**src/rtl/mp3_types.sv**
```systemverilog
// Shared types for the memory-path blocks.
//   arb_state_t : arbiter FSM states
//   arb_side_t  : which L1 requester (I or D) owns the memory port
//   DEF_ADDR_W / DEF_LINE_W : default byte-address and cache-line widths
package mp3_types;

    localparam int DEF_ADDR_W = 16;
    localparam int DEF_LINE_W = 128;

    typedef enum logic [1:0] {
        IDLE    = 2'd0,
        SERVE_I = 2'd1,
        SERVE_D = 2'd2,
        DONE    = 2'd3
    } arb_state_t;

    typedef enum logic {
        SIDE_I = 1'b0,
        SIDE_D = 1'b1
    } arb_side_t;

endpackage

```
**src/rtl/mem_arbiter_if.sv**
```systemverilog
// Bundle of every signal between the L1 caches, the arbiter and physical memory.
//   i_*    : I-cache miss path (read only)
//   d_*    : D-cache miss / writeback path
//   pmem_* : single physical-memory port
// Modports:
//   slave  : the arbiter's view (takes cache requests, drives the pmem command)
//   master : the environment's view (caches plus memory)
interface mem_arbiter_if #(
    parameter int ADDR_W = mp3_types::DEF_ADDR_W,
    parameter int LINE_W = mp3_types::DEF_LINE_W
);
    logic              i_read;
    logic [ADDR_W-1:0] i_address;
    logic [LINE_W-1:0] i_rdata;
    logic              i_resp;

    logic              d_read;
    logic              d_write;
    logic [ADDR_W-1:0] d_address;
    logic [LINE_W-1:0] d_wdata;
    logic [LINE_W-1:0] d_rdata;
    logic              d_resp;

    logic              pmem_read;
    logic              pmem_write;
    logic [ADDR_W-1:0] pmem_address;
    logic [LINE_W-1:0] pmem_wdata;
    logic [LINE_W-1:0] pmem_rdata;
    logic              pmem_resp;

    modport slave (
        input  i_read, i_address, d_read, d_write, d_address, d_wdata,
        input  pmem_rdata, pmem_resp,
        output i_rdata, i_resp, d_rdata, d_resp,
        output pmem_read, pmem_write, pmem_address, pmem_wdata
    );

    modport master (
        output i_read, i_address, d_read, d_write, d_address, d_wdata,
        output pmem_rdata, pmem_resp,
        input  i_rdata, i_resp, d_rdata, d_resp,
        input  pmem_read, pmem_write, pmem_address, pmem_wdata
    );

endinterface

```
**src/rtl/mem_arbiter.sv**
```systemverilog
// Two-into-one arbiter: serialises I-cache and D-cache line requests onto
// the single physical-memory port.
//   clk, rst_n : clock, asynchronous active-low reset
//   bus        : mem_arbiter_if.slave (cache request/response + pmem port)
// Contended requests alternate, starting with D out of reset. Each
// transaction is IDLE -> SERVE_x -> DONE -> IDLE, so the pmem command
// always drops for at least one cycle between transactions.
module mem_arbiter
    import mp3_types::*;
#(
    parameter int ADDR_W = DEF_ADDR_W,
    parameter int LINE_W = DEF_LINE_W
) (
    input  logic          clk,
    input  logic          rst_n,
    mem_arbiter_if.slave  bus
);

    arb_state_t        state, next_state;
    arb_side_t         last_grant, grant;
    logic              i_pend, d_pend, take;

    logic [ADDR_W-1:0] req_addr;
    logic [LINE_W-1:0] req_wdata;
    logic              req_write;

    assign i_pend = bus.i_read;
    assign d_pend = bus.d_read | bus.d_write;
    assign take   = (state == IDLE) && (i_pend || d_pend);

    // State register.
    // NOTE: sequential state is assigned with <= so every flop samples the
    // pre-edge values; blocking assignments here would create ordering races.
    always_ff @(posedge clk or negedge rst_n) begin
        if (!rst_n) begin
            state      <= IDLE;
            last_grant <= SIDE_I;
        end else begin
            state <= next_state;
            if (take) last_grant <= grant;
        end
    end

    // Next-state logic and grant selection.
    always_comb begin
        // NOTE: defaults first so every path assigns every output; a missing
        // branch would otherwise infer a latch.
        next_state = state;
        grant      = last_grant;
        case (state)
            IDLE: begin
                if (i_pend && d_pend)
                    grant = (last_grant == SIDE_I) ? SIDE_D : SIDE_I;
                else if (d_pend)
                    grant = SIDE_D;
                else
                    grant = SIDE_I;
                if (take)
                    next_state = (grant == SIDE_D) ? SERVE_D : SERVE_I;
            end
            SERVE_I, SERVE_D: begin
                if (bus.pmem_resp) next_state = DONE;
            end
            DONE:    next_state = IDLE;
            default: next_state = IDLE;
        endcase
    end

    // Request latch: captured once on the grant so the requester may change
    // or drop its inputs while the memory works.
    // NOTE: these are reset so pmem_address/pmem_wdata read 0 out of reset;
    // large storage arrays would normally be left unreset.
    always_ff @(posedge clk or negedge rst_n) begin
        if (!rst_n) begin
            req_addr  <= '0;
            req_wdata <= '0;
            req_write <= 1'b0;
        end else if (take) begin
            req_addr  <= (grant == SIDE_D) ? bus.d_address : bus.i_address;
            req_wdata <= (grant == SIDE_D) ? bus.d_wdata   : '0;
            req_write <= (grant == SIDE_D) && bus.d_write;
        end
    end

    // Outputs. Everything decodes from the state, so an asynchronous reset
    // drops the pmem command and any resp immediately.
    always_comb begin
        bus.pmem_read    = ((state == SERVE_I) || (state == SERVE_D)) && !req_write;
        bus.pmem_write   = ((state == SERVE_I) || (state == SERVE_D)) &&  req_write;
        bus.pmem_address = req_addr;
        bus.pmem_wdata   = req_wdata;
        bus.i_resp       = (state == SERVE_I) && bus.pmem_resp;
        bus.d_resp       = (state == SERVE_D) && bus.pmem_resp;
        // Both sides see the memory data; only the one with resp high samples.
        bus.i_rdata      = bus.pmem_rdata;
        bus.d_rdata      = bus.pmem_rdata;
    end

endmodule

```
**src/flat_wrapper.sv**
```systemverilog
// flat-port wrapper written by rule: the top's interface ports become plain ports
module mem_arbiter_flat import mp3_types::*;
#(
    parameter int ADDR_W = DEF_ADDR_W,
    parameter int LINE_W = DEF_LINE_W
)
  (clk, rst_n, bus_i_read, bus_i_address, bus_d_read, bus_d_write, bus_d_address, bus_d_wdata, bus_pmem_rdata, bus_pmem_resp, bus_i_rdata, bus_i_resp, bus_d_rdata, bus_d_resp, bus_pmem_read, bus_pmem_write, bus_pmem_address, bus_pmem_wdata);
  mem_arbiter_if #(.ADDR_W(ADDR_W), .LINE_W(LINE_W)) bus_i ();
  input  logic clk;
  input  logic rst_n;
  input wire logic [$bits(bus_i.i_read)-1:0] bus_i_read;
  input wire logic [$bits(bus_i.i_address)-1:0] bus_i_address;
  input wire logic [$bits(bus_i.d_read)-1:0] bus_d_read;
  input wire logic [$bits(bus_i.d_write)-1:0] bus_d_write;
  input wire logic [$bits(bus_i.d_address)-1:0] bus_d_address;
  input wire logic [$bits(bus_i.d_wdata)-1:0] bus_d_wdata;
  input wire logic [$bits(bus_i.pmem_rdata)-1:0] bus_pmem_rdata;
  input wire logic [$bits(bus_i.pmem_resp)-1:0] bus_pmem_resp;
  output wire logic [$bits(bus_i.i_rdata)-1:0] bus_i_rdata;
  output wire logic [$bits(bus_i.i_resp)-1:0] bus_i_resp;
  output wire logic [$bits(bus_i.d_rdata)-1:0] bus_d_rdata;
  output wire logic [$bits(bus_i.d_resp)-1:0] bus_d_resp;
  output wire logic [$bits(bus_i.pmem_read)-1:0] bus_pmem_read;
  output wire logic [$bits(bus_i.pmem_write)-1:0] bus_pmem_write;
  output wire logic [$bits(bus_i.pmem_address)-1:0] bus_pmem_address;
  output wire logic [$bits(bus_i.pmem_wdata)-1:0] bus_pmem_wdata;
  assign bus_i.i_read = bus_i_read;
  assign bus_i.i_address = bus_i_address;
  assign bus_i.d_read = bus_d_read;
  assign bus_i.d_write = bus_d_write;
  assign bus_i.d_address = bus_d_address;
  assign bus_i.d_wdata = bus_d_wdata;
  assign bus_i.pmem_rdata = bus_pmem_rdata;
  assign bus_i.pmem_resp = bus_pmem_resp;
  assign bus_i_rdata = bus_i.i_rdata;
  assign bus_i_resp = bus_i.i_resp;
  assign bus_d_rdata = bus_i.d_rdata;
  assign bus_d_resp = bus_i.d_resp;
  assign bus_pmem_read = bus_i.pmem_read;
  assign bus_pmem_write = bus_i.pmem_write;
  assign bus_pmem_address = bus_i.pmem_address;
  assign bus_pmem_wdata = bus_i.pmem_wdata;
  mem_arbiter #(.ADDR_W(ADDR_W), .LINE_W(LINE_W)) u_core (.clk(clk), .rst_n(rst_n), .bus(bus_i));
endmodule
```
**config.mk**
```make
export PLATFORM = ihp-sg13g2
export DESIGN_NAME = mem_arbiter_flat
export DESIGN_NICKNAME = d
export VERILOG_FILES = /design/src/rtl/mp3_types.sv /design/src/rtl/mem_arbiter_if.sv /design/src/rtl/mem_arbiter.sv /design/src/flat_wrapper.sv
export SDC_FILE = /design/constraint.sdc
export NUM_CORES = 1
export LEC_CHECK = 0
export ABC_AREA = 1
export BUFFER_PORTS_ARGS = -buffer_cell sg13g2_buf_2
export CAP_MARGIN = 15
export CELL_PAD_IN_SITES_DETAIL_PLACEMENT = 2
export CELL_PAD_IN_SITES_GLOBAL_PLACEMENT = 2
export CORE_ASPECT_RATIO = 1.2
export CORE_MARGIN = 20
export CORE_UTILIZATION = 24
export CTS_CLUSTER_SIZE = 4
export DETAILED_ROUTE_END_ITERATION = 16
export PLACE_DENSITY_LB_ADDON = 0.1
export SYNTH_ARGS = -nofsm -noshare
export SYNTH_HDL_FRONTEND = slang
export SYNTH_SLANG_ARGS = --single-unit
```
**constraint.sdc**
```tcl
create_clock -name clk -period 2.33 [get_ports clk]
set_input_delay 0.1165 -clock clk [delete_from_list [all_inputs] [get_ports clk]]
set_output_delay 0.1165 -clock clk [all_outputs]
set_load 0.02 [all_outputs]
```
==> flow_summary.ini, run 1 <==
[critical_path]
critPathArrivalTime_ns = 1.77
required_ns = 2.59
rr_worst_depth = 9
rrSetupSlack_ns = 0.81
worstPathMaxFanout = 8
reg2reg_to = u_core.bus.pmem_address[8]$_DFFE_PN0P_
crit_path_start_kind = flip-flop
path_class = reg -> reg
critPathCaptureType = flip-flop
reg2reg_from = u_core.state[0]$_DFFE_PN0P_

[pwr]
p_per_area_nw_per_um2 = 624
leakagePower_uw = 2.46
ir_worst_vdd_v = 0.0148

[routing]
drcViolationCount = 0
dr_wl_metal3_um = 21500
dr_wl_metal4_um = 1340
totalWireLength_um = 43500
routedWlPerCell_um = 34.3
drt_iter0_markers = 118
wirelength_metal2_um = 20700
top_layer = Metal4
drtAntennaViolNets = 0
via_per_inst = 5.20
dr.pass1.iters = 4
via_count = 6611

[worst_hold_path]
hold_end = u_core.bus.pmem_address[1]$_DFFE_PN0P_
hold_class = in -> reg
hold_depth = 5
worstHoldStart = bus_d_address[1]

[clocking]
cts.clk_slew.worst_paths_ns = 0.03
htreeDepth = 5
cts_num_sinks = 148
cts_tree = done
cts_buffers = 49
postCtsSetupBuffers = 0
insertion_delay_ns = 0.37
holdBufCountCts = 144
cts_resized = 0
cts.path.max_buffers = 3
clockRootBuffer = buf_8

[cells_and_area]
nNetsFinal = 1555
final_cell_mix = buf_2, nand2_1, inv_1
insertedDiodeCount = 0
final_common_cell = buf_2
area_delta_synth_final_pct = 33.9
drive_gt1_share_pct = 29.4
fill_cells = 3910

[sta]
timing.final.max_slew_violations = 0
worstMarginPinSlew_ns = 0.249
finalSetupTns_ns = 0
clock_skew_ns = 0.00381
rsz0062_at_grt = no
finalSetupViolations = 0
layout_min_cycle_time_ns = 1.52
layout_setup_ws_ns = 0.812
timing.final.hold_violations = 0
period_share_pct = 65.1
maxSlewHeadroom_pct = 90.1
max_freq_mhz = 659
drv_fanout = 1

[synth]
synth_cell_type_count = 19
yosys-top-cells-area = dfrbpq_1, buf_1, nand2_1
avgSynthCellArea_um2 = 14.2
yosysTopAreaCell = dfrbpq_1
seq_area_frac_synth_pct = 52.6
synth_fp_nets = 1265
ys_ff_latch = 148
yosys.area.top_type_share_pct = 52.6
netlist_area_um2 = 13800
synthCells = 971
yosysWarnings = 1

[grt]
grt_pass1_vias = 7896
grt_overflow = 0
antenna_found_initial = 0
grt_usage_pct = 7.20
grt_max_degree = 17
grt_pass1_wl_um = 62400

[job]
drv_cap = 0

[die]
io_pins = 698
die_height_um = 303
fp-row-count = 68
start_util_pct = 24.6
die_area_um2 = 78300
core_um2 = 56100
die_w_um = 259
taps = 0

[placement]
post-place-ws_ns = 0.866
dp_hpwl_um = 34600
gp_congestion = 0.534
port-buffer-count = 313

[status]
outcome = finished with violations
violations = fanout limit
## cell usage after synthesis
cell type / count
nor3_1: 2
nand2b_1: 1
buf_2: 5
nor2b_1: 1
dfrbpq_1: 148
nor2_1: 2
nand2_2: 2
o21ai_1: 130
a21o_1: 2
inv_2: 1
inv_4: 1
inv_1: 165
buf_4: 4
buf_1: 256
nor2_2: 2
nand2_1: 182
buf_8: 29
nand3_1: 37
xnor2_1: 1
## power breakdown
part | switching [uW] | internal [uW]
registers | 351 | 4910
clock network | 926 | 2050
logic | 2040 | 1250
## kinds of logic (layout without fill, tap and decap cells)
kind of cell | count (synthesis) | count (layout) | synth area share [%]
compound gates | 132 | 132 | 8.74
xor+xnor | 1 | 1 | 0.105
buf+inv | 461 | 761 | 25.8
flops | 148 | 148 | 52.6
simple gates | 229 | 229 | 12.7
## worst max-delay path, stage by stage, from the launching register on
cell	delay, ns
dfrbpq_1	0.23
nor2_2	0.12
nand3_1	0.11
buf_2	0.15
nand2_2	0.06
buf_1	0.18
nand2_1	0.08
nand3_1	0.05
dlygate4sd3_1	0.38
nand2_1	0.04
## sequential cells by signal (all words and copies together), names as in the netlist
register and flops:
u_core.last_grant 1, u_core.bus.pmem_wdata 128, u_core.req_write 1, u_core.state 2, u_core.bus.pmem_address 16
## how the worst max path moves through the flow
stage,from,to,slack [ns],cells past startpoint
2_1_floorplan,u_core.state[0]$_DFFE_PN0P_,u_core.bus.pmem_wdata[100]$_DFFE_PN0P_,1.38,8
3_3_place_gp,bus_d_write,u_core.bus.pmem_wdata[100]$_DFFE_PN0P_,0.92,9
3_5_place_dp,bus_d_write,u_core.bus.pmem_wdata[80]$_DFFE_PN0P_,0.87,11
4_1_cts,u_core.state[0]$_DFFE_PN0P_,u_core.bus.pmem_address[10]$_DFFE_PN0P_,0.81,9
5_1_grt,u_core.state[0]$_DFFE_PN0P_,u_core.bus.pmem_address[8]$_DFFE_PN0P_,0.64,9
6_report,u_core.state[0]$_DFFE_PN0P_,u_core.bus.pmem_address[8]$_DFFE_PN0P_,0.81,9
## cell type report
cell class | count | area (um^2) | area share, %
clock buffer | 49 | 1500 | 8.15
clock inverter | 12 | 65.3 | 0.354
inverter | 167 | 916 | 4.96
multi-input combinational | 362 | 2970 | 16.1
sequential | 148 | 7250 | 39.3
timing repair buffer | 533 | 5750 | 31.2
## per-stage QoR
step / hold slack (ns) / std cells / cell area, um^2 / util [%] / power (uW)
6_report: 0.0173 / 1271 / 18500 / 32.9 / 11500
5_1_grt: 0.0205 / 1271 / 18500 / 32.9 / 12200
4_1_cts: 0.000115 / 1271 / 18500 / 32.9 / 11700
3_5_place_dp: 0.233 / 1066 / 14500 / 25.9 / 8530
3_3_place_gp: 0.233 / 1066 / 14500 / 25.9 / 8510
2_1_floorplan: 0.214 / 971 / 13800 / - / 7510
## routing by layer
| metal | global-route usage [%] | vias up |
|---|---|---|
| Metal5 | 0 | - |
| Metal2 | 15.4 | 3084 |
| Metal3 | 12.6 | 136 |
| Metal1 | - | 3391 |
| Metal4 | 1.03 | 0 |
Power figures use the tool's default switching activity.
==> run 2, diff against run 1 <==
--- a/config.mk
+++ b/config.mk
@@ -12,7 +12,7 @@
 export CELL_PAD_IN_SITES_GLOBAL_PLACEMENT = 2
 export CORE_ASPECT_RATIO = 1.2
 export CORE_MARGIN = 20
-export CORE_UTILIZATION = 24
+export CORE_UTILIZATION = 22
 export CTS_CLUSTER_SIZE = 4
 export DETAILED_ROUTE_END_ITERATION = 16
 export PLACE_DENSITY_LB_ADDON = 0.1
==> constraint.sdc (replaced) <==
create_clock -name clk -period 1.6 [get_ports clk]
set_input_delay 0.08 -clock clk [delete_from_list [all_inputs] [get_ports clk]]
set_output_delay 0.08 -clock clk [all_outputs]
set_load 0.02 [all_outputs]
==> flow_summary.ini, run 2 (synthesized netlist as in run 1, its figures left out) <==
[status]
outcome = finished with violations
violations = fanout limit

[grt]
grt_overflow = 0
grt_max_degree = 17
antenna_found_initial = 0
grt_pass1_wl_um = 62600
grt_usage_pct = 6.69
grt_pass1_vias = 7891

[routing]
via_per_inst = 5.21
routedWlPerCell_um = 33.6
dr.pass1.iters = 4
drcViolationCount = 0
totalWireLength_um = 43500
drt_iter0_markers = 170
drtAntennaViolNets = 0
via_count = 6760

[cells_and_area]
fill_cells = 4266
insertedDiodeCount = 0
final_cell_mix = buf_2, nand2_1, inv_1
area_delta_synth_final_pct = 37.1
final_common_cell = buf_2
largest_register_ff_count = 128
nNetsFinal = 1581
drive_gt1_share_pct = 30.4

[sta]
maxSlewHeadroom_pct = 89.7
max_freq_mhz = 706
period_share_pct = 88.6
finalSetupTns_ns = 0
clock_skew_ns = 0.00576
layout_setup_ws_ns = 0.183
worstMarginPinSlew_ns = 0.258
timing.final.hold_violations = 0
layout_min_cycle_time_ns = 1.42
drv_fanout = 1
timing.final.max_slew_violations = 0
finalSetupViolations = 0
rsz0062_at_grt = no

[critical_path]
path_class = reg -> reg
required_ns = 1.85
critPathArrivalTime_ns = 1.67
worstPathMaxFanout = 6
critPathCaptureType = flip-flop
crit_path_start_kind = flip-flop
crit_start = u_core.state[0]$_DFFE_PN0P_
reg2reg_from = u_core.state[0]$_DFFE_PN0P_

[clocking]
clockRootBuffer = buf_8
cts_resized = 0
cts.path.max_buffers = 3
insertion_delay_ns = 0.37
cts.clk_slew.worst_paths_ns = 0.03
cts_buffers = 49
cts_num_sinks = 148
htreeDepth = 5
cts_tree = done

[pwr]
leakagePower_uw = 2.77
ir_worst_vdd_v = 0.00902
p_per_area_nw_per_um2 = 902
finalPower_uw = 17000

[die]
fp-row-count = 71
die_height_um = 314
start_util_pct = 22.5
io_pins = 698
core_um2 = 61200
taps = 0
die_w_um = 268
die_area_um2 = 84400

[worst_hold_path]
worstHoldStart = bus_d_address[15]
hold_class = in -> reg

[placement]
gp_congestion = 0.565
post-place-ws_ns = 0.209
port-buffer-count = 313
dp_hpwl_um = 34000

[job]
drv_cap = 0
==> run 2: metrics by stage <==
step                      hold WS [ns]  cells  instance area (um^2)  utilization [%]
after global routing            0.0116   1297                 18900             30.9
after CTS                      0.00142   1294                 18900             30.8
after global placement           0.160   1075                 14700             24.1
after detailed placement         0.160   1076                 14700             24.1
after floorplan                  0.177    971                 13800                -
final                          0.00952   1297                 18900             30.9
==> run 2: final cells by class <==
cell class | instances | area (um^2) | share of cell area [%]
Sequential cell | 148 | 7250 | 38.4
Timing Repair Buffer | 559 | 6190 | 32.7
Multi-Input combinational cell | 362 | 2970 | 15.7
Clock buffer | 49 | 1500 | 7.96
Inverter | 167 | 916 | 4.85
Clock inverter | 12 | 65.3 | 0.346
==> run 2: repair_timing <==
item	4_1_cts	5_1_grt
setup buffers	0	3
hold buffers	157	0
hold endpoints to repair	147	0
endpoints found under the setup margin	0	1
==> run 2: worst paths after layout <==
check,depth (start not counted),slack [ns],endpoint
setup / recovery,8,0.18,u_core.bus.pmem_address[14]$_DFFE_PN0P_
hold / removal,5,0.01,u_core.bus.pmem_address[15]$_DFFE_PN0P_
setup reg to reg,8,0.18,u_core.bus.pmem_address[14]$_DFFE_PN0P_
hold reg to reg,2,0.29,u_core.bus.pmem_wdata[121]$_DFFE_PN0P_
max in group asynchronous,3,1.01,u_core.bus.pmem_wdata[88]$_DFFE_PN0P_
min in group asynchronous,2,0.09,u_core.bus.pmem_wdata[11]$_DFFE_PN0P_
==> run 2: metal layers <==
metal	routed length (um)	share of wire [%]	track usage (%)	vias to the layer above
Metal3	20900	48	11.5	112
Metal5	0	0	0	-
Metal4	926	2.1	0.558	0
Metal1	-	-	-	3438
Metal2	21700	50	15.2	3210
==> run 2: power breakdown <==
| group | internal (uW) | switching [uW] |
|---|---|---|
| Clock | 2990 | 1400 |
| Sequential | 7150 | 513 |
| Combinational | 1950 | 3030 |
==> run 2: worst max-delay path, cell delays in order, from the launching register on <==
cell,delay [ns]
dfrbpq_1,0.22
nor2_2,0.11
nand3_1,0.16
buf_4,0.15
buf_1,0.11
nand3_1,0.05
nand3_1,0.07
dlygate4sd3_1,0.39
nand2_1,0.03
==> run 3, diff against run 2 <==
--- a/config.mk
+++ b/config.mk
@@ -13,6 +13,7 @@
 export CORE_ASPECT_RATIO = 1.2
 export CORE_MARGIN = 20
 export CORE_UTILIZATION = 22
+export CTS_BUF_LIST = sg13g2_buf_16
 export CTS_CLUSTER_SIZE = 4
 export DETAILED_ROUTE_END_ITERATION = 16
 export PLACE_DENSITY_LB_ADDON = 0.1
==> flow_summary.ini, run 3 (synthesized netlist as in run 1, its figures left out) <==
[sta]
finalSetupTns_ns = 0
finalSetupViolations = 0
clock_skew_ns = 0.00577
drv_fanout = 1
layout_setup_ws_ns = 0.174
timing.final.hold_violations = 0
max_freq_mhz = 702
worstMarginPinSlew_ns = 0.301
rsz0062_at_grt = no
timing.final.max_slew_violations = 0
layout_min_cycle_time_ns = 1.43
maxSlewHeadroom_pct = 88.0
period_share_pct = 89.1

[grt]
grt_overflow = 0
antenna_found_initial = 0
gr-usage-metal2_pct = 15.0
grt_max_degree = 17
use_metal3_pct = 11.5
grt_use_metal4_pct = 0.558
grt_pass1_vias = 7775
grt_usage_pct = 6.68
top_usage_layer = Metal2
grt_pass1_wl_um = 62300

[cells_and_area]
largest_register_ff_count = 128
drive_gt1_share_pct = 31.1
area_delta_synth_final_pct = 38.8
nNetsFinal = 1550
insertedDiodeCount = 0
final_common_cell = buf_2
final_cell_mix = buf_2, nand2_1, inv_1

[placement]
port-buffer-count = 313
post-place-ws_ns = 0.209
dp_hpwl_um = 34000
gp_congestion = 0.565

[routing]
drcViolationCount = 0
drtAntennaViolNets = 0
routedWlPerCell_um = 34.2
dr.pass1.iters = 4
drt_iter0_markers = 180
totalWireLength_um = 43300
via_count = 6619
via_per_inst = 5.23

[critical_path]
crit_start = bus_d_write
required_ns = 1.76
critPathArrivalTime_ns = 1.58
rrSetupSlack_ns = 0.27
crit_path_start_kind = input port
rr_worst_depth = 9
critPathCaptureType = flip-flop
path_class = in -> reg
worstPathMaxFanout = 8
reg2reg_from = u_core.state[0]$_DFFE_PN0P_

[die]
die_area_um2 = 84400
start_util_pct = 22.5
die_w_um = 268
taps = 0
die_height_um = 314
core_um2 = 61200
io_pins = 698
fp-row-count = 71

[worst_hold_path]
hold_class = in -> reg
worstHoldStart = bus_d_address[5]
hold_depth = 5

[clocking]
cts_resized = 0
holdBufCountCts = 129
cts.path.max_buffers = 3
clockRootBuffer = buf_16
insertion_delay_ns = 0.29
cts_buffers = 49
cts_num_sinks = 148
cts.clk_slew.worst_paths_ns = 0.02
htreeDepth = 5
postCtsSetupBuffers = 0
cts_tree = done

[job]
drv_cap = 0

[pwr]
ir_worst_vdd_v = 0.0121
leakagePower_uw = 2.76
p_per_area_nw_per_um2 = 978

[status]
outcome = finished with violations
violations = fanout limit
==> run 3: final timing paths <==
check,endpoint
worst min register to register,u_core.bus.pmem_wdata[121]$_DFFE_PN0P_
max in group asynchronous,u_core.bus.pmem_wdata[88]$_DFFE_PN0P_
min in group asynchronous,u_core.bus.pmem_wdata[11]$_DFFE_PN0P_
worst max register to register,u_core.bus.pmem_wdata[90]$_DFFE_PN0P_
worst max-delay path,u_core.bus.pmem_wdata[90]$_DFFE_PN0P_
worst min-delay path,u_core.bus.pmem_address[5]$_DFFE_PN0P_
==> run 3: cell type report <==
cell class / count / area, um^2
clock inverter: 12 / 65.3
clock buffer: 49 / 2220
timing repair buffer: 528 / 5710
multi-input combinational: 362 / 2970
fill: 4258 / 42100
inverter: 167 / 916
sequential: 148 / 7250
==> run 3: layer usage <==
metal,part of all wire (%),wire (um),vias to the layer above
Metal1,-,-,3378
Metal2,50,21500,3134
Metal3,48,21000,107
Metal4,2.0,879,0
Metal5,0,0,-
==> run 3: through the flow <==
step | hold WS, ns | util [%] | std cells | area, um^2 | power, uW
2_1_floorplan | 0.177 | - | 971 | 13800 | 10900
3_3_place_gp | 0.160 | 24.1 | 1075 | 14700 | 12600
3_5_place_dp | 0.160 | 24.1 | 1076 | 14700 | 12600
4_1_cts | 0.000934 | 31.3 | 1266 | 19100 | 19000
5_1_grt | 0.0179 | 31.3 | 1266 | 19100 | 19700
6_report | 0.0387 | 31.3 | 1266 | 19100 | 18700
==> run 3: power breakdown <==
part	switching, uW	internal (uW)	total, uW
sequential	515	7160	7680
clock	1660	4450	6120
combinational	3030	1890	4920
==> run 3: worst max-delay path, cell delays in order <==
cell and delay [ns]:
dlygate4sd3_1 0.37, buf_2 0.08, inv_1 0.04, nand2_1 0.08, nor2_1 0.12, nor2_2 0.11, inv_4 0.08, buf_2 0.16
buf_1 0.13, buf_1 0.18, nand2_1 0.09, o21ai_1 0.05
